===== src/rtl/vram_pkg.sv =====
// Shared definitions for the VRAM arbiter.
// Holds the memory map, the bus widths, the read FSM state type, the posted-write FIFO
// entry layout, and a helper that classifies an address as glyph space.
package vram_pkg;

    localparam int unsigned DATA_W = 16;
    localparam int unsigned ADDR_W = 14;

    // Text cells live in the low 8K words; glyph rows start at 0x2000.
    localparam logic [ADDR_W-1:0] VRAM_TEXT_BASE  = 14'h0000;
    localparam logic [ADDR_W-1:0] VRAM_GLYPH_BASE = 14'h2000;

    typedef enum logic {
        StIdle   = 1'b0,
        StRdWait = 1'b1
    } vram_state_e;

    typedef struct packed {
        logic [ADDR_W-1:0] addr;
        logic [DATA_W-1:0] data;
    } wr_entry_t;

    function automatic logic is_glyph_addr(input logic [ADDR_W-1:0] addr);
        return addr >= VRAM_GLYPH_BASE;
    endfunction

endpackage


===== src/rtl/vram_wr_fifo.sv =====
// Posted-write FIFO for the VRAM arbiter.
// Synchronous FIFO of {addr, data} entries. DEPTH must be a power of two and at least 2 so
// the pointers wrap naturally.
// Ports:
//   clk_i, rst_i          clock, synchronous active-high reset (clears pointers and count)
//   push_i                write push_addr_i/push_data_i at the tail (ignored when full)
//   pop_i                 drop the head entry (ignored when empty)
//   full_o, empty_o       occupancy flags
//   head_addr_o/data_o    current head entry
module vram_wr_fifo
    import vram_pkg::*;
#(
    parameter int unsigned DEPTH = 4
) (
    input  logic              clk_i,
    input  logic              rst_i,
    input  logic              push_i,
    input  logic [ADDR_W-1:0] push_addr_i,
    input  logic [DATA_W-1:0] push_data_i,
    input  logic              pop_i,
    output logic              full_o,
    output logic              empty_o,
    output logic [ADDR_W-1:0] head_addr_o,
    output logic [DATA_W-1:0] head_data_o
);

    localparam int unsigned PtrW = $clog2(DEPTH);
    localparam logic [PtrW:0] FullCnt = (PtrW + 1)'(DEPTH);

    wr_entry_t     mem_q [DEPTH];
    logic [PtrW-1:0] wptr_q, wptr_d;
    logic [PtrW-1:0] rptr_q, rptr_d;
    logic [PtrW:0]   count_q, count_d;
    logic            push_ok;
    logic            pop_ok;

    always_comb begin
        full_o  = (count_q == FullCnt);
        empty_o = (count_q == '0);
        push_ok = push_i && !full_o;
        pop_ok  = pop_i && !empty_o;

        wptr_d  = wptr_q;
        rptr_d  = rptr_q;
        count_d = count_q;
        if (push_ok) begin
            wptr_d = wptr_q + PtrW'(1);
        end
        if (pop_ok) begin
            rptr_d = rptr_q + PtrW'(1);
        end
        unique case ({push_ok, pop_ok})
            2'b10:   count_d = count_q + (PtrW + 1)'(1);
            2'b01:   count_d = count_q - (PtrW + 1)'(1);
            default: count_d = count_q;
        endcase

        head_addr_o = mem_q[rptr_q].addr;
        head_data_o = mem_q[rptr_q].data;
    end

    always_ff @(posedge clk_i) begin
        if (rst_i) begin
            wptr_q  <= '0;
            rptr_q  <= '0;
            count_q <= '0;
        end else begin
            wptr_q  <= wptr_d;
            rptr_q  <= rptr_d;
            count_q <= count_d;
        end
    end

    // Storage is not reset; the count alone decides what is valid.
    always_ff @(posedge clk_i) begin
        if (push_ok && !rst_i) begin
            mem_q[wptr_q] <= '{addr: push_addr_i, data: push_data_i};
        end
    end

endmodule


===== src/rtl/vram_arbiter.sv =====
// VRAM arbiter: shares the single-port 16-bit video memory between the text-mode display
// pipeline and a host port.
// The display takes the memory combinationally whenever disp_busy_i is high. Host writes are
// posted into a FIFO and drained in free cycles; host reads wait until the FIFO is empty, so
// they are ordered behind every earlier write.
// Ports:
//   clk_i, rst_i                         clock, synchronous active-high reset
//   disp_busy_i, disp_addr_i             display request and address
//   host_wr_req_i/addr_i/data_i          posted write; accepted when wr_ready_o is high
//   wr_ready_o                           FIFO not full and not in reset
//   host_rd_req_i, host_rd_addr_i        read request, held until rd_valid_o
//   rd_valid_o, host_rdata_o             one-cycle read return, data held until next return
//   wp_err_o                             sticky flag for writes dropped by glyph protection
//   mem_addr_o, mem_we_o, mem_wdata_o    memory command
//   mem_rdata_i                          memory read data, one cycle after the address
module vram_arbiter
    import vram_pkg::*;
#(
    parameter int unsigned FIFO_DEPTH = 4,
    parameter int unsigned GLYPH_WP   = 1
) (
    input  logic              clk_i,
    input  logic              rst_i,
    input  logic              disp_busy_i,
    input  logic [ADDR_W-1:0] disp_addr_i,
    input  logic              host_wr_req_i,
    input  logic [ADDR_W-1:0] host_wr_addr_i,
    input  logic [DATA_W-1:0] host_wr_data_i,
    output logic              wr_ready_o,
    input  logic              host_rd_req_i,
    input  logic [ADDR_W-1:0] host_rd_addr_i,
    output logic              rd_valid_o,
    output logic [DATA_W-1:0] host_rdata_o,
    output logic              wp_err_o,
    output logic [ADDR_W-1:0] mem_addr_o,
    output logic              mem_we_o,
    output logic [DATA_W-1:0] mem_wdata_o,
    input  logic [DATA_W-1:0] mem_rdata_i
);

    vram_state_e       state_q, state_d;
    logic              rd_valid_q, rd_valid_d;
    logic [DATA_W-1:0] host_rdata_q, host_rdata_d;
    logic              wp_err_q, wp_err_d;

    logic              fifo_full;
    logic              fifo_empty;
    logic [ADDR_W-1:0] fifo_head_addr;
    logic [DATA_W-1:0] fifo_head_data;
    logic              fifo_push;
    logic              fifo_pop;

    logic              wr_fire;
    logic              wp_hit;
    logic              free_slot;
    logic              rd_issue;

    vram_wr_fifo #(
        .DEPTH (FIFO_DEPTH)
    ) u_wr_fifo (
        .clk_i       (clk_i),
        .rst_i       (rst_i),
        .push_i      (fifo_push),
        .push_addr_i (host_wr_addr_i),
        .push_data_i (host_wr_data_i),
        .pop_i       (fifo_pop),
        .full_o      (fifo_full),
        .empty_o     (fifo_empty),
        .head_addr_o (fifo_head_addr),
        .head_data_o (fifo_head_data)
    );

    // Write acceptance and glyph write protection.
    always_comb begin
        wr_ready_o = !fifo_full && !rst_i;
        wr_fire    = host_wr_req_i && wr_ready_o;
        // A protected write is still handshaken, it just never reaches the FIFO.
        wp_hit     = (GLYPH_WP != 0) && is_glyph_addr(host_wr_addr_i);
        fifo_push  = wr_fire && !wp_hit;
        wp_err_d   = wp_err_q || (wr_fire && wp_hit);
    end

    // Memory mux: display first, then pending writes, then a new read.
    always_comb begin
        // Nothing may touch memory during reset so a cleared FIFO is never written.
        free_slot   = !disp_busy_i && !rst_i;
        fifo_pop    = free_slot && !fifo_empty;
        rd_issue    = free_slot && fifo_empty && (state_q == StIdle) && host_rd_req_i;

        mem_addr_o  = VRAM_TEXT_BASE;
        mem_we_o    = 1'b0;
        mem_wdata_o = '0;
        if (disp_busy_i) begin
            mem_addr_o = disp_addr_i;
        end else if (fifo_pop) begin
            mem_addr_o  = fifo_head_addr;
            mem_we_o    = 1'b1;
            mem_wdata_o = fifo_head_data;
        end else if (rd_issue) begin
            mem_addr_o = host_rd_addr_i;
        end
    end

    // Read FSM: the issued read returns regardless of what the mux does during RD_WAIT.
    always_comb begin
        state_d      = state_q;
        rd_valid_d   = 1'b0;
        host_rdata_d = host_rdata_q;
        unique case (state_q)
            StIdle: begin
                if (rd_issue) begin
                    state_d = StRdWait;
                end
            end
            StRdWait: begin
                host_rdata_d = mem_rdata_i;
                rd_valid_d   = 1'b1;
                state_d      = StIdle;
            end
            default: state_d = StIdle;
        endcase
    end

    always_ff @(posedge clk_i) begin
        if (rst_i) begin
            state_q      <= StIdle;
            rd_valid_q   <= 1'b0;
            host_rdata_q <= '0;
            wp_err_q     <= 1'b0;
        end else begin
            state_q      <= state_d;
            rd_valid_q   <= rd_valid_d;
            host_rdata_q <= host_rdata_d;
            wp_err_q     <= wp_err_d;
        end
    end

    assign rd_valid_o   = rd_valid_q;
    assign host_rdata_o = host_rdata_q;
    assign wp_err_o     = wp_err_q;

endmodule


===== config.mk =====
export PLATFORM = asap7
export DESIGN_NAME = vram_arbiter
export DESIGN_NICKNAME = d
export VERILOG_FILES = /design/src/rtl/vram_pkg.sv /design/src/rtl/vram_wr_fifo.sv /design/src/rtl/vram_arbiter.sv
export SDC_FILE = /design/constraint.sdc
export NUM_CORES = 1
export LEC_CHECK = 0
export ABC_AREA = 1
export BUFFER_PORTS_ARGS = -buffer_cell BUFx4_ASAP7_75t_R
export CELL_PAD_IN_SITES_DETAIL_PLACEMENT = 1
export CELL_PAD_IN_SITES_GLOBAL_PLACEMENT = 1
export CORE_MARGIN = 0.5
export CORE_UTILIZATION = 35
export CORNER = TC
export CTS_CLUSTER_DIAMETER = 30
export CTS_CLUSTER_SIZE = 25
export DETAILED_ROUTE_END_ITERATION = 7
export PLACE_DENSITY_LB_ADDON = 0.1
export SKIP_CTS_REPAIR_TIMING = 1
export SKIP_LAST_GASP = 1
export SLEW_MARGIN = 10
export SYNTH_ARGS = -nofsm -noshare
export SYNTH_HDL_FRONTEND = slang
export SYNTH_SLANG_ARGS = --single-unit

===== constraint.sdc =====
# times in ps, capacitances in fF
create_clock -name clk_i -period 335 [get_ports clk_i]
set_clock_uncertainty 10 [all_clocks]
set_input_delay 16.75 -clock clk_i [delete_from_list [all_inputs] [get_ports clk_i]]
set_output_delay 16.75 -clock clk_i [all_outputs]
set_load 0.5 [all_outputs]

==> run metrics, run 1 <==
outcome=finished with violations; failing checks=setup timing; vias in the first global route=6683; R2R setup slack=10 ps; Rel. slew slack=70.5%; Iter 0 DRT Violations=118; post-synthesis sequential area ratio=45.4%; design area=130 um2; DP Cell Count=925; via count=7270; row count=60; min Tclk post-route=344 ps; Max Buffers Root-to-Sink=2; Post-DP Area=108 um2; Cells after Synth=709; clock power share=35.0%; overall die area=305 um2; synthesized flop and latch total=148; Die H=17.5 um; Setup Crit Path Kind=register to output port; GRT Overall Usage=8.39%; Netlist cell types=29; antenna-violating nets left=0; syn_nets=788; nets=1085; # IOs=129; TritonCTS clock tree=done; worst-skew pair later-pin latency=84 ps; register clock-pin slew on the reported worst setup and hold paths=16 ps; largest net degree at the start of global routing=61; ant diodes=0; setup slack after layout=-8.97 ps; sw frac=24.6%; Avg Inst Size Synth=0.134 um2; Reg power frac=42.9%; Wirelength per Cell=2.03 um; period utilisation layout=103%; Least-Margin Pin Slew=94.5 ps; worst vdd ir=4.10 mV; warnings from Yosys=1; max-slew violations=0; type of origin of the critical path=register; DIE WIDTH=17.5 um; crit path to=mem_addr_o[10]; # setup viols final=21; RSZ-0062 raised after global routing=yes; Worst Setup SP=u_wr_fifo.count_q[0]$_SDFFE_PP0P_; H-tree depth=4; Critical R2R Launch=u_wr_fifo.count_q[0]$_SDFFE_PP0P_; PortBufs=128; Routed WL=2310 um; Critical Path AT=317 ps; Critical Path RT=308 ps; Final Hold Vio Count=0; Initial Util=35.7%; sw power=416 uW; Syn Std Cell Area=95.0 um2; dpl hpwl=1390 um; vias per inst=6.39; P_int=1280 uW; Fmax achieved=2910 MHz; R2R cell count=9; pwr dens=13100 nW/um2; TritonCTS buffer count=17; global placer's final weighted congestion=0.544; Post-route DRC=0; # Max-Cap Violations=0; Hold Path Class=input pin to register; global-route wire length before repair=3250 um; Logic pwr share=22.0%; reg2reg end=u_wr_fifo.mem_q[1][9]$_DFFE_PP_; GRT overflow=0; core footprint=266 um2; final non-filler cell total=1138; Synth-to-Final Area Change=36.4%; Clock Tree Root=BUFx4; CP max FO=15; leakage power=0.127 uW; share of cells above drive strength 1=40.2%; FILL cells=1749; CP Capture Type=output port; First-pass DRT Iterations=3; Sink Count=148
[critical path, stage by stage, from the launching register on]
cell      delay, ps
DFFHQNx1         72
NAND2x2          16
OR4x1            40
INVx1            14
BUFx6f           25
AND2x2           25
OR3x1            14
BUFx4            22
[worst min path at each step]
| stage | endpoint | slack [ps] | start | depth (start not counted) |
|---|---|---|---|---|
| floorplan | u_wr_fifo.count_q[0]$_SDFFE_PP0P_ | 4 | rst_i | 1 |
| global placement | u_wr_fifo.count_q[0]$_SDFFE_PP0P_ | 35 | rst_i | 2 |
| detailed placement | u_wr_fifo.count_q[0]$_SDFFE_PP0P_ | 36 | rst_i | 2 |
| CTS | u_wr_fifo.count_q[0]$_SDFFE_PP0P_ | -56 | rst_i | 2 |
| global route | u_wr_fifo.mem_q[3][12]$_DFFE_PP_ | -0.4 | host_wr_data_i[12] | 5 |
| finish | u_wr_fifo.wptr_q[0]$_SDFFE_PP0P_ | 4 | host_wr_addr_i[13] | 5 |
[power groups by stage]
stage | Sequential, uW | Clock [uW] | Combinational (uW)
2_1_floorplan | 735 | 0 | 250
3_3_place_gp | 742 | 0 | 316
3_5_place_dp | 743 | 0 | 321
4_1_cts | 727 | 601 | 322
5_1_grt | 731 | 616 | 393
6_report | 727 | 593 | 373
[registers in the layout, indices dropped and copies added, names as in the netlist, named ones only]
register and cells:
host_rdata_o 16, u_wr_fifo.rptr_q 2, u_wr_fifo.wptr_q 2, wp_err_o 1, rd_valid_o 1, u_wr_fifo.mem_q 120, state_q 1, u_wr_fifo.count_q 3
[synth_stat cells (all sizes together)]
library cell | n | area, um2
AO21 | 247 | 21.9
DFFHQN | 148 | 43.2
NOR2 | 128 | 11.3
BUF | 53 | 5.67
INV | 32 | 1.47
AOI21 | 20 | 2.33
NAND2 | 20 | 1.87
AO22 | 16 | 2.10
AND2 | 13 | 1.14
AOI22 | 7 | 1.02
AND3 | 6 | 0.525
AO221 | 5 | 0.729
OR3 | 4 | 0.350
OAI21 | 3 | 0.350
XOR2 | 2 | 0.321
AO32 | 1 | 0.117
NAND3 | 1 | 0.160
NOR3 | 1 | 0.292
OR2 | 1 | 0.0875
OR4 | 1 | 0.102
[cells by family after synthesis]
family / after synthesis / share of synthesized area, %
and+or+nand+nor: 175 / 16.7
DFF: 148 / 45.4
AOI/OAI and AO/OA: 299 / 30.1
buffers and inverters: 85 / 7.52
xor gates and xnor gates: 2 / 0.338
[per-stage QoR]
| step | hold slack [ps] | TNS (ps) | total power, uW | worst slack (ps) | utilization, % |
|---|---|---|---|---|---|
| after detailed placement | 35.6 | 0 | 1060 | 27.5 | 40.8 |
| after global placement | 35.0 | 0 | 1060 | 37.6 | 40.8 |
| final | 4.05 | -75.9 | 1690 | -8.97 | 48.7 |
| after global routing | -0.392 | -512 | 1740 | -23.5 | 48.7 |
| after CTS | -55.7 | -980 | 1650 | -43.0 | 43.2 |
| after floorplan | 3.96 | 0 | 985 | 59.4 | - |
[layout by cell type, fill, tap and decap left out, drive strengths merged]
master and instances:
XOR2 2, NAND3 1, OAI21 3, AOI21 20, AO32 1, OR3 4, NOR2 128, AO21 247
NAND2 20, AND3 6, OR4 1, AO221 5, NOR3 1, INV 38, BUF 356, AOI22 7
OR2 1, DFFHQN 148, AO22 16, AND2 13
[layout make-up]
class                   count  area (um2)  area share (%)
multi-input cells         476        44.7            34.5
inverters                  32        1.53            1.18
clock inverters             6       0.539           0.416
well taps                 120        3.50            2.70
clock buffers              25        5.82            4.49
flip-flops and latches    148        43.2            33.3
repair buffers            331        30.3            23.4
[per-layer routing]
layer	global-route usage, %	vias to the layer above	wire (um)
M7	0	-	0
M6	0	0	0
M5	2.51	0	58
M4	2.49	86	114
M3	17.2	271	1200
M2	18.7	3920	937
M1	-	2993	-
No activity file was read; power rests on OpenSTA's default activity.
==> run 2: changes to the inputs <==
--- a/config.mk
+++ b/config.mk
@@ -12,6 +12,7 @@
 export CORE_MARGIN = 0.5
 export CORE_UTILIZATION = 35
 export CORNER = TC
+export CTS_BUF_LIST = BUFx4_ASAP7_75t_R BUFx8_ASAP7_75t_R BUFx16f_ASAP7_75t_R
 export CTS_CLUSTER_DIAMETER = 30
 export CTS_CLUSTER_SIZE = 25
 export DETAILED_ROUTE_END_ITERATION = 7
@@ -21,4 +22,6 @@
 export SLEW_MARGIN = 10
 export SYNTH_ARGS = -nofsm -noshare
 export SYNTH_HDL_FRONTEND = slang
+export SYNTH_HIERARCHICAL = 1
+export SYNTH_MINIMUM_KEEP_SIZE = 0
 export SYNTH_SLANG_ARGS = --single-unit
==> constraint.sdc (replaced) <==
# times in ps, capacitances in fF
create_clock -name clk_i -period 359 [get_ports clk_i]
set_clock_uncertainty 10 [all_clocks]
set_input_delay 17.95 -clock clk_i [delete_from_list [all_inputs] [get_ports clk_i]]
set_output_delay 17.95 -clock clk_i [all_outputs]
set_load 0.5 [all_outputs]
==> run 2 against run 1 <==
  * The flow finishes with violations (hold timing, setup timing)
  * Sequential share of layout area fell by 3.6 points
  * Flip-flop and latch count did not move
  * Synthesized area rose by 8.2%
  * Clock power rose by 10%
  * Utilization rose by 1.3 points
  * Cell count rose by 10%
  * Worst setup slack got worse by 25 ps
==> run metrics, run 2 <==
outcome=finished with violations; failing checks=hold timing, setup timing; Power Total=1550 uW (-8.4%); core footprint=290 um2 (+9.1%); Logic pwr share=19.3% (-2.7 points); worst hold start=mem_rdata_i[0]; Reg area=43.2 um2 (unchanged); global placer's final weighted congestion=0.541 (-0.68%); Clock Tree Root=BUFx4; Die H=18.1 um (+3.8%); # setup viols final=30 (+43%); most frequent cells in the layout=210 x BUFx2, 158 x NAND2x1, 147 x DFFHQNx1, 123 x OA21x2; setup slack after layout=-33.6 ps (-24.7 ps); CP max FO=8 (-7); DP Cell Count=987 (+6.7%); Reg power frac=38.7% (-4.2 points); RSZ-0062 raised after global routing=yes; warnings from Yosys=33 (+32); type of origin of the critical path=register; worst-skew pair later-pin latency=107 ps (+23 ps); reg2reg end=u_wr_fifo/mem_q[2][28]$_DFFE_PP_; Max Buffers Root-to-Sink=2 (unchanged); antenna-violating nets left=0 (unchanged); period utilisation layout=109%; vias in the first global route=6934 (+3.8%); Hold Path Class=input pin to register; sw frac=24.7% (+0.10 points); sw power=383 uW (-8.0%); area occupied by multi-input gates=54.2 um2 (+21%); # Max-Cap Violations=0 (unchanged); Hold Crit Depth=5 (unchanged); Critical R2R Launch=u_wr_fifo/count_q[1]$_SDFFE_PP0P_; First-pass DRT Iterations=2 (-1); commonest non-fill, non-tap cell in the layout=BUFx2; Least-Margin Pin Slew=168 ps (+73.2 ps); Syn Std Cell Area=103 um2 (+8.2%); largest area contributor in the netlist=DFFHQNx1; Wirelength per Cell=2.09 um (+3.3%); Synth area leaders=DFFHQNx1 42%, NAND2x1 14%, OA21x2 12%; Cells after Synth=762 (+7.5%); H-tree depth=4 (unchanged); Top reg by flops=u_wr_fifo/mem_q; TritonCTS clock tree=done; Fmax achieved=2550 MHz; Post-route DRC=0 (unchanged); M2 WL=1120 um (+20%); overall die area=329 um2 (+7.7%); register clock-pin slew on the reported worst setup and hold paths=15 ps (about the same); design area=145 um2 (+12%); Initial Util=35.4% (-0.32 points); global-route wire length before repair=3470 um (+6.6%); max reg flops=120 (unchanged); share of cells above drive strength 1=55.5% (+15 points); PortBufs=128 (unchanged); asr flop ratio synth=0% (unchanged); top-area cell type share of the netlist area=42.0% (-3.4 points); largest net degree at the start of global routing=61 (unchanged); top cells by count, synth=160 x NAND2x1, 148 x DFFHQNx1, 123 x OA21x2, 121 x AO21x1, 35 x AND2x2; Post-DP Area=118 um2 (+8.5%); R2R setup slack=5 ps (-5 ps); final non-filler cell total=1252 (+10%); vias per inst=6.36 (-0.38%); Routed WL=2620 um (+14%); Iter 0 DRT Violations=101 (-14%); top sig layer=M5; synthesized flop and latch total=148 (unchanged); clock power share=42.1% (+7.1 points); count leader, synth=NAND2x1; leakage power=0.153 uW (+21%); Final Hold Vio Count=1 (+1); syn_nets=841 (+6.7%); Hold EP=host_rdata_o[0]$_SDFFE_PP0P_; FILL cells=1886 (+7.8%); Setup Crit Path Kind=register to output port; TritonCTS buffer count=17 (unchanged); post-synthesis sequential area ratio=42.0% (-3.4 points); Critical Path AT=365 ps (+47 ps); dpl hpwl=1500 um (+8.0%); pwr dens=10700 nW/um2 (-18%); worst vdd ir=4.46 mV (+8.7%); Sink Count=148 (unchanged); max-slew violations=0 (unchanged); via count=7968 (+9.6%); Final TNS setup=-591 ps (-515 ps); row count=63 (+5.0%); hold_ws=-17.3 ps (-21.3 ps); Critical Path RT=331 ps (+23 ps); Avg Inst Size Synth=0.135 um2 (+0.65%); Rel. slew slack=47.6% (-23 points); # IOs=129 (unchanged); min Tclk post-route=393 ps; Netlist cell types=25 (-14%); P_int=1170 uW (-8.5%); GRT Overall Usage=8.35% (-0.039 points); Post-synth top flop=DFFHQNx1; Synth-to-Final Area Change=41.3%; wire length on M4=146 um (+28%); M3 wire length=1310 um (+9.4%); nets=1192 (+9.9%); R2R cell count=11 (+2); GRT overflow=0 (unchanged); CP Capture Type=output port; ant diodes=0 (unchanged); DIE WIDTH=18.1 um (+3.8%)
run 2: changes by cell type after synthesis, moves of 11 or more:
cell / change
NAND2x1: +142
AO21x2: -21
AO21x1: -105
BUFx3: +11
NOR2x1: -117
NAND2x2: +13
AND2x2: +22
OA21x2: +123
run 2: layer usage:
| metal | vias up | GRT usage [%] |
|---|---|---|
| M2 | 4390 | 19.7 |
| M5 | 0 | 1.86 |
| M4 | 57 | 2.48 |
| M1 | 3228 | - |
| M7 | - | 0 |
| M3 | 293 | 16.7 |
| M6 | 0 | 0 |
run 2: logic make-up after synthesis:
logic type      Yosys count  share of synthesized area, %
flops                   148                          42.0
buf+inv                  83                          5.87
xor+xnor                  2                         0.312
simple gates            245                          24.4
compound gates          284                          27.4
run 2: metrics by stage:
step / setup slack [ps] / util (%)
after global placement: 20.3 / 40.5
after global routing: -46.1 / 50.0
final: -33.6 / 50.0
after detailed placement: 16.4 / 40.5
after CTS: -61.3 / 43.2
after floorplan: 19.3 / -
run 2: power groups by stage:
stage                     Combinational (uW)  Clock (uW)  Sequential [uW]
after global placement                   246           0              613
after CTS                                250         660              600
after global routing                     312         676              602
after detailed placement                 249           0              614
after floorplan                          189           0              611
final                                    299         653              600
run 2: worst max-delay path: stages (launching register included):
cell and delay [ps]:
DFFHQNx2 80, BUFx6f 31, BUFx16f 22, AO21x1 22, AO21x1 23, NAND2x1 20
AOI21x1 16, NAND2x1 15, BUFx4 25
run 2: worst max-delay path by stage:
| stage | end | slack [ps] |
|---|---|---|
| 2_1_floorplan | u_wr_fifo/mem_q[0][4]$_DFFE_PP_ | 19 |
| 3_3_place_gp | u_wr_fifo/mem_q[2][4]$_DFFE_PP_ | 20 |
| 3_5_place_dp | u_wr_fifo/mem_q[0][3]$_DFFE_PP_ | 16 |
| 4_1_cts | mem_addr_o[12] | -61 |
| 5_1_grt | mem_addr_o[11] | -46 |
| 6_report | mem_addr_o[2] | -34 |
run 2: cell type report:
cell class | instances | area share, %
timing repair buffer | 383 | 24.0
sequential | 148 | 29.7
multi-input combinational | 531 | 37.3
timing repair inverter | 1 | 0.0402
inverter | 31 | 1.00
clock inverter | 10 | 0.773
clock buffer | 22 | 4.61
tap | 126 | 2.53
==> run 3: changes to the inputs <==
--- a/config.mk
+++ b/config.mk
@@ -16,7 +16,7 @@
 export CTS_CLUSTER_DIAMETER = 30
 export CTS_CLUSTER_SIZE = 25
 export DETAILED_ROUTE_END_ITERATION = 7
-export PLACE_DENSITY_LB_ADDON = 0.1
+export PLACE_DENSITY = 0.69
 export SKIP_CTS_REPAIR_TIMING = 1
 export SKIP_LAST_GASP = 1
 export SLEW_MARGIN = 10
==> run 3 against run 2 <==
  * The flow still finishes with violations (hold timing, setup timing)
  * Hold slack worse by 1.1 ps
  * Final area hardly changed
  * Flip-flop and latch count unchanged
  * Total power shrank 1.5%
  * Non-clock buffer count rose by 9
  * Cell count is 0.72% higher
  * Wire length down 1.8%
==> run metrics, run 3 (synthesis results as in run 2) <==
most frequent cells in the layout=212 x BUFx2, 161 x NAND2x1, 147 x DFFHQNx1, 129 x BUFx4, 123 x OA21x2; worst vdd ir=4.68 mV (+4.8%); hold_ws=-18.3 ps (-1.07 ps); global-route wire length before repair=3330 um (-4.0%); Post-route DRC=0 (unchanged); dpl hpwl=1400 um (-6.5%); commonest non-fill, non-tap cell in the layout=BUFx2; DIE WIDTH=18.1 um (unchanged); worst-skew pair later-pin latency=108 ps (+2 ps); Setup Crit Path Kind=register to output port; # Max-Cap Violations=0 (unchanged); largest net degree at the start of global routing=61 (unchanged); core footprint=290 um2 (unchanged); overall die area=329 um2 (unchanged); Initial Util=35.4% (unchanged); R2R cell count=11 (unchanged); TritonCTS clock tree=done; R2R setup slack=-5 ps (-10 ps); vias per inst=6.35 (-0.28%); leakage power=0.153 uW (-0.23%); final non-filler cell total=1261 (+0.72%); type of origin of the critical path=register; Wirelength per Cell=2.04 um (-2.5%); Routed WL=2580 um (-1.8%); nets=1201 (+0.76%); Hold Path Class=input pin to register; Synth-to-Final Area Change=41.4% (about the same); row count=63 (unchanged); global placer's final weighted congestion=0.525 (-2.9%); max-slew violations=0 (unchanged); Sink Count=148 (unchanged); design area=145 um2 (about the same); pwr dens=10500 nW/um2 (-1.6%); RSZ-0062 raised after global routing=yes; GRT overflow=0 (unchanged); crit path to=mem_wdata_o[15]; GRT Overall Usage=8.03% (-0.33 points); via count=8003 (+0.44%); Critical R2R Launch=u_wr_fifo/count_q[0]$_SDFFE_PP0P_; antenna-violating nets left=0 (unchanged); DP Cell Count=991 (+0.41%); FILL cells=1964 (+4.1%); H-tree depth=4 (unchanged); Critical Path AT=357 ps (-8 ps); Final Hold Vio Count=4 (+3); Least-Margin Pin Slew=156 ps (-11.4 ps); outcome=finished with violations; Fmax achieved=2600 MHz (+2.1%); Rel. slew slack=51.2% (+3.6 points); # IOs=129 (unchanged); max reg flops=120 (unchanged); ant diodes=0 (unchanged); PortBufs=128 (unchanged); failing checks=hold timing, setup timing; Die H=18.1 um (unchanged); Clock Tree Root=BUFx4; TritonCTS buffer count=17 (unchanged); setup slack after layout=-25.7 ps (+7.96 ps); CP max FO=15 (+7); Top reg by flops=u_wr_fifo/mem_q; period utilisation layout=107% (-2.2 points); Critical Path RT=331 ps (about the same); Max Buffers Root-to-Sink=2 (unchanged); share of cells above drive strength 1=55.2% (-0.26 points); Post-DP Area=118 um2 (+0.20%); register clock-pin slew on the reported worst setup and hold paths=16 ps (about the same); min Tclk post-route=385 ps (-7.96 ps); CP Capture Type=output port; Iter 0 DRT Violations=104 (+3.0%); fin util=50.1% (about the same); vias in the first global route=6554 (-5.5%); # setup viols final=34 (+13%); First-pass DRT Iterations=3 (+1); reg2reg end=u_wr_fifo/mem_q[0][1]$_DFFE_PP_
## run 3: cell count changes in the layout (fill, tap and decap cells not counted), moves of 4 or more
| cell | change |
|---|---|
| BUFx3 | +6 |
| BUFx4 | +8 |
| BUFx6f | -4 |
| INVx2 | -4 |
| INVx5 | -4 |
| INVx6 | +4 |
## run 3: worst min-delay path by stage
| stage | cells after the start | slack, ps | from | endpoint |
|---|---|---|---|---|
| 3_3_place_gp | 2 | 41 | mem_rdata_i[8] | host_rdata_o[8]$_SDFFE_PP0P_ |
| 2_1_floorplan | 1 | 5 | rst_i | u_wr_fifo/count_q[0]$_SDFFE_PP0P_ |
| 6_report | 5 | -18 | mem_rdata_i[11] | host_rdata_o[11]$_SDFFE_PP0P_ |
| 3_5_place_dp | 2 | 41 | mem_rdata_i[15] | host_rdata_o[15]$_SDFFE_PP0P_ |
| 4_1_cts | 2 | -76 | mem_rdata_i[14] | host_rdata_o[14]$_SDFFE_PP0P_ |
| 5_1_grt | 5 | -23 | mem_rdata_i[11] | host_rdata_o[11]$_SDFFE_PP0P_ |
## run 3: critical path, cell delays in order, from the launching register on
cell and delay [ps]:
DFFHQNx2 73, BUFx6f 28, BUFx3 21, BUFx12f 21, AO21x1 22, AO21x1 23
NAND2x1 14, AND2x2 21, BUFx4 22
## run 3: area by class of cell
class | count | area [um2] | area share, %
Multi-Input combinational cell | 532 | 53.7 | 37.0
Tap cell | 126 | 3.67 | 2.53
Clock inverter | 12 | 1.92 | 1.32
Inverter | 31 | 1.41 | 0.973
Timing Repair Buffer | 392 | 35.4 | 24.4
Sequential cell | 148 | 43.2 | 29.7
Clock buffer | 20 | 6.05 | 4.16
## run 3: power breakdown
group	switching (uW)	internal, uW	total [uW]
registers	31.4	567	599
clock network	249	385	633
logic	110	185	296
total	390	1140	1530
## run 3: per-stage QoR
| stage | power, uW | setup slack (ps) | TNS (ps) |
|---|---|---|---|
| floorplan | 800 | 19.3 | 0 |
| global placement | 860 | 17.3 | 0 |
| detailed placement | 861 | 12.0 | 0 |
| CTS | 1490 | -62.5 | -1285 |
| global route | 1570 | -42.1 | -1607 |
| finish | 1530 | -25.7 | -523 |
## run 3: per-layer routing
metal	track usage, %	vias up	wire length [um]
M7	0	-	0
M6	0	0	0
M5	1.62	0	34
M4	2.76	48	184
M3	14.6	336	1210
M2	20.5	4371	1150
M1	-	3248	-
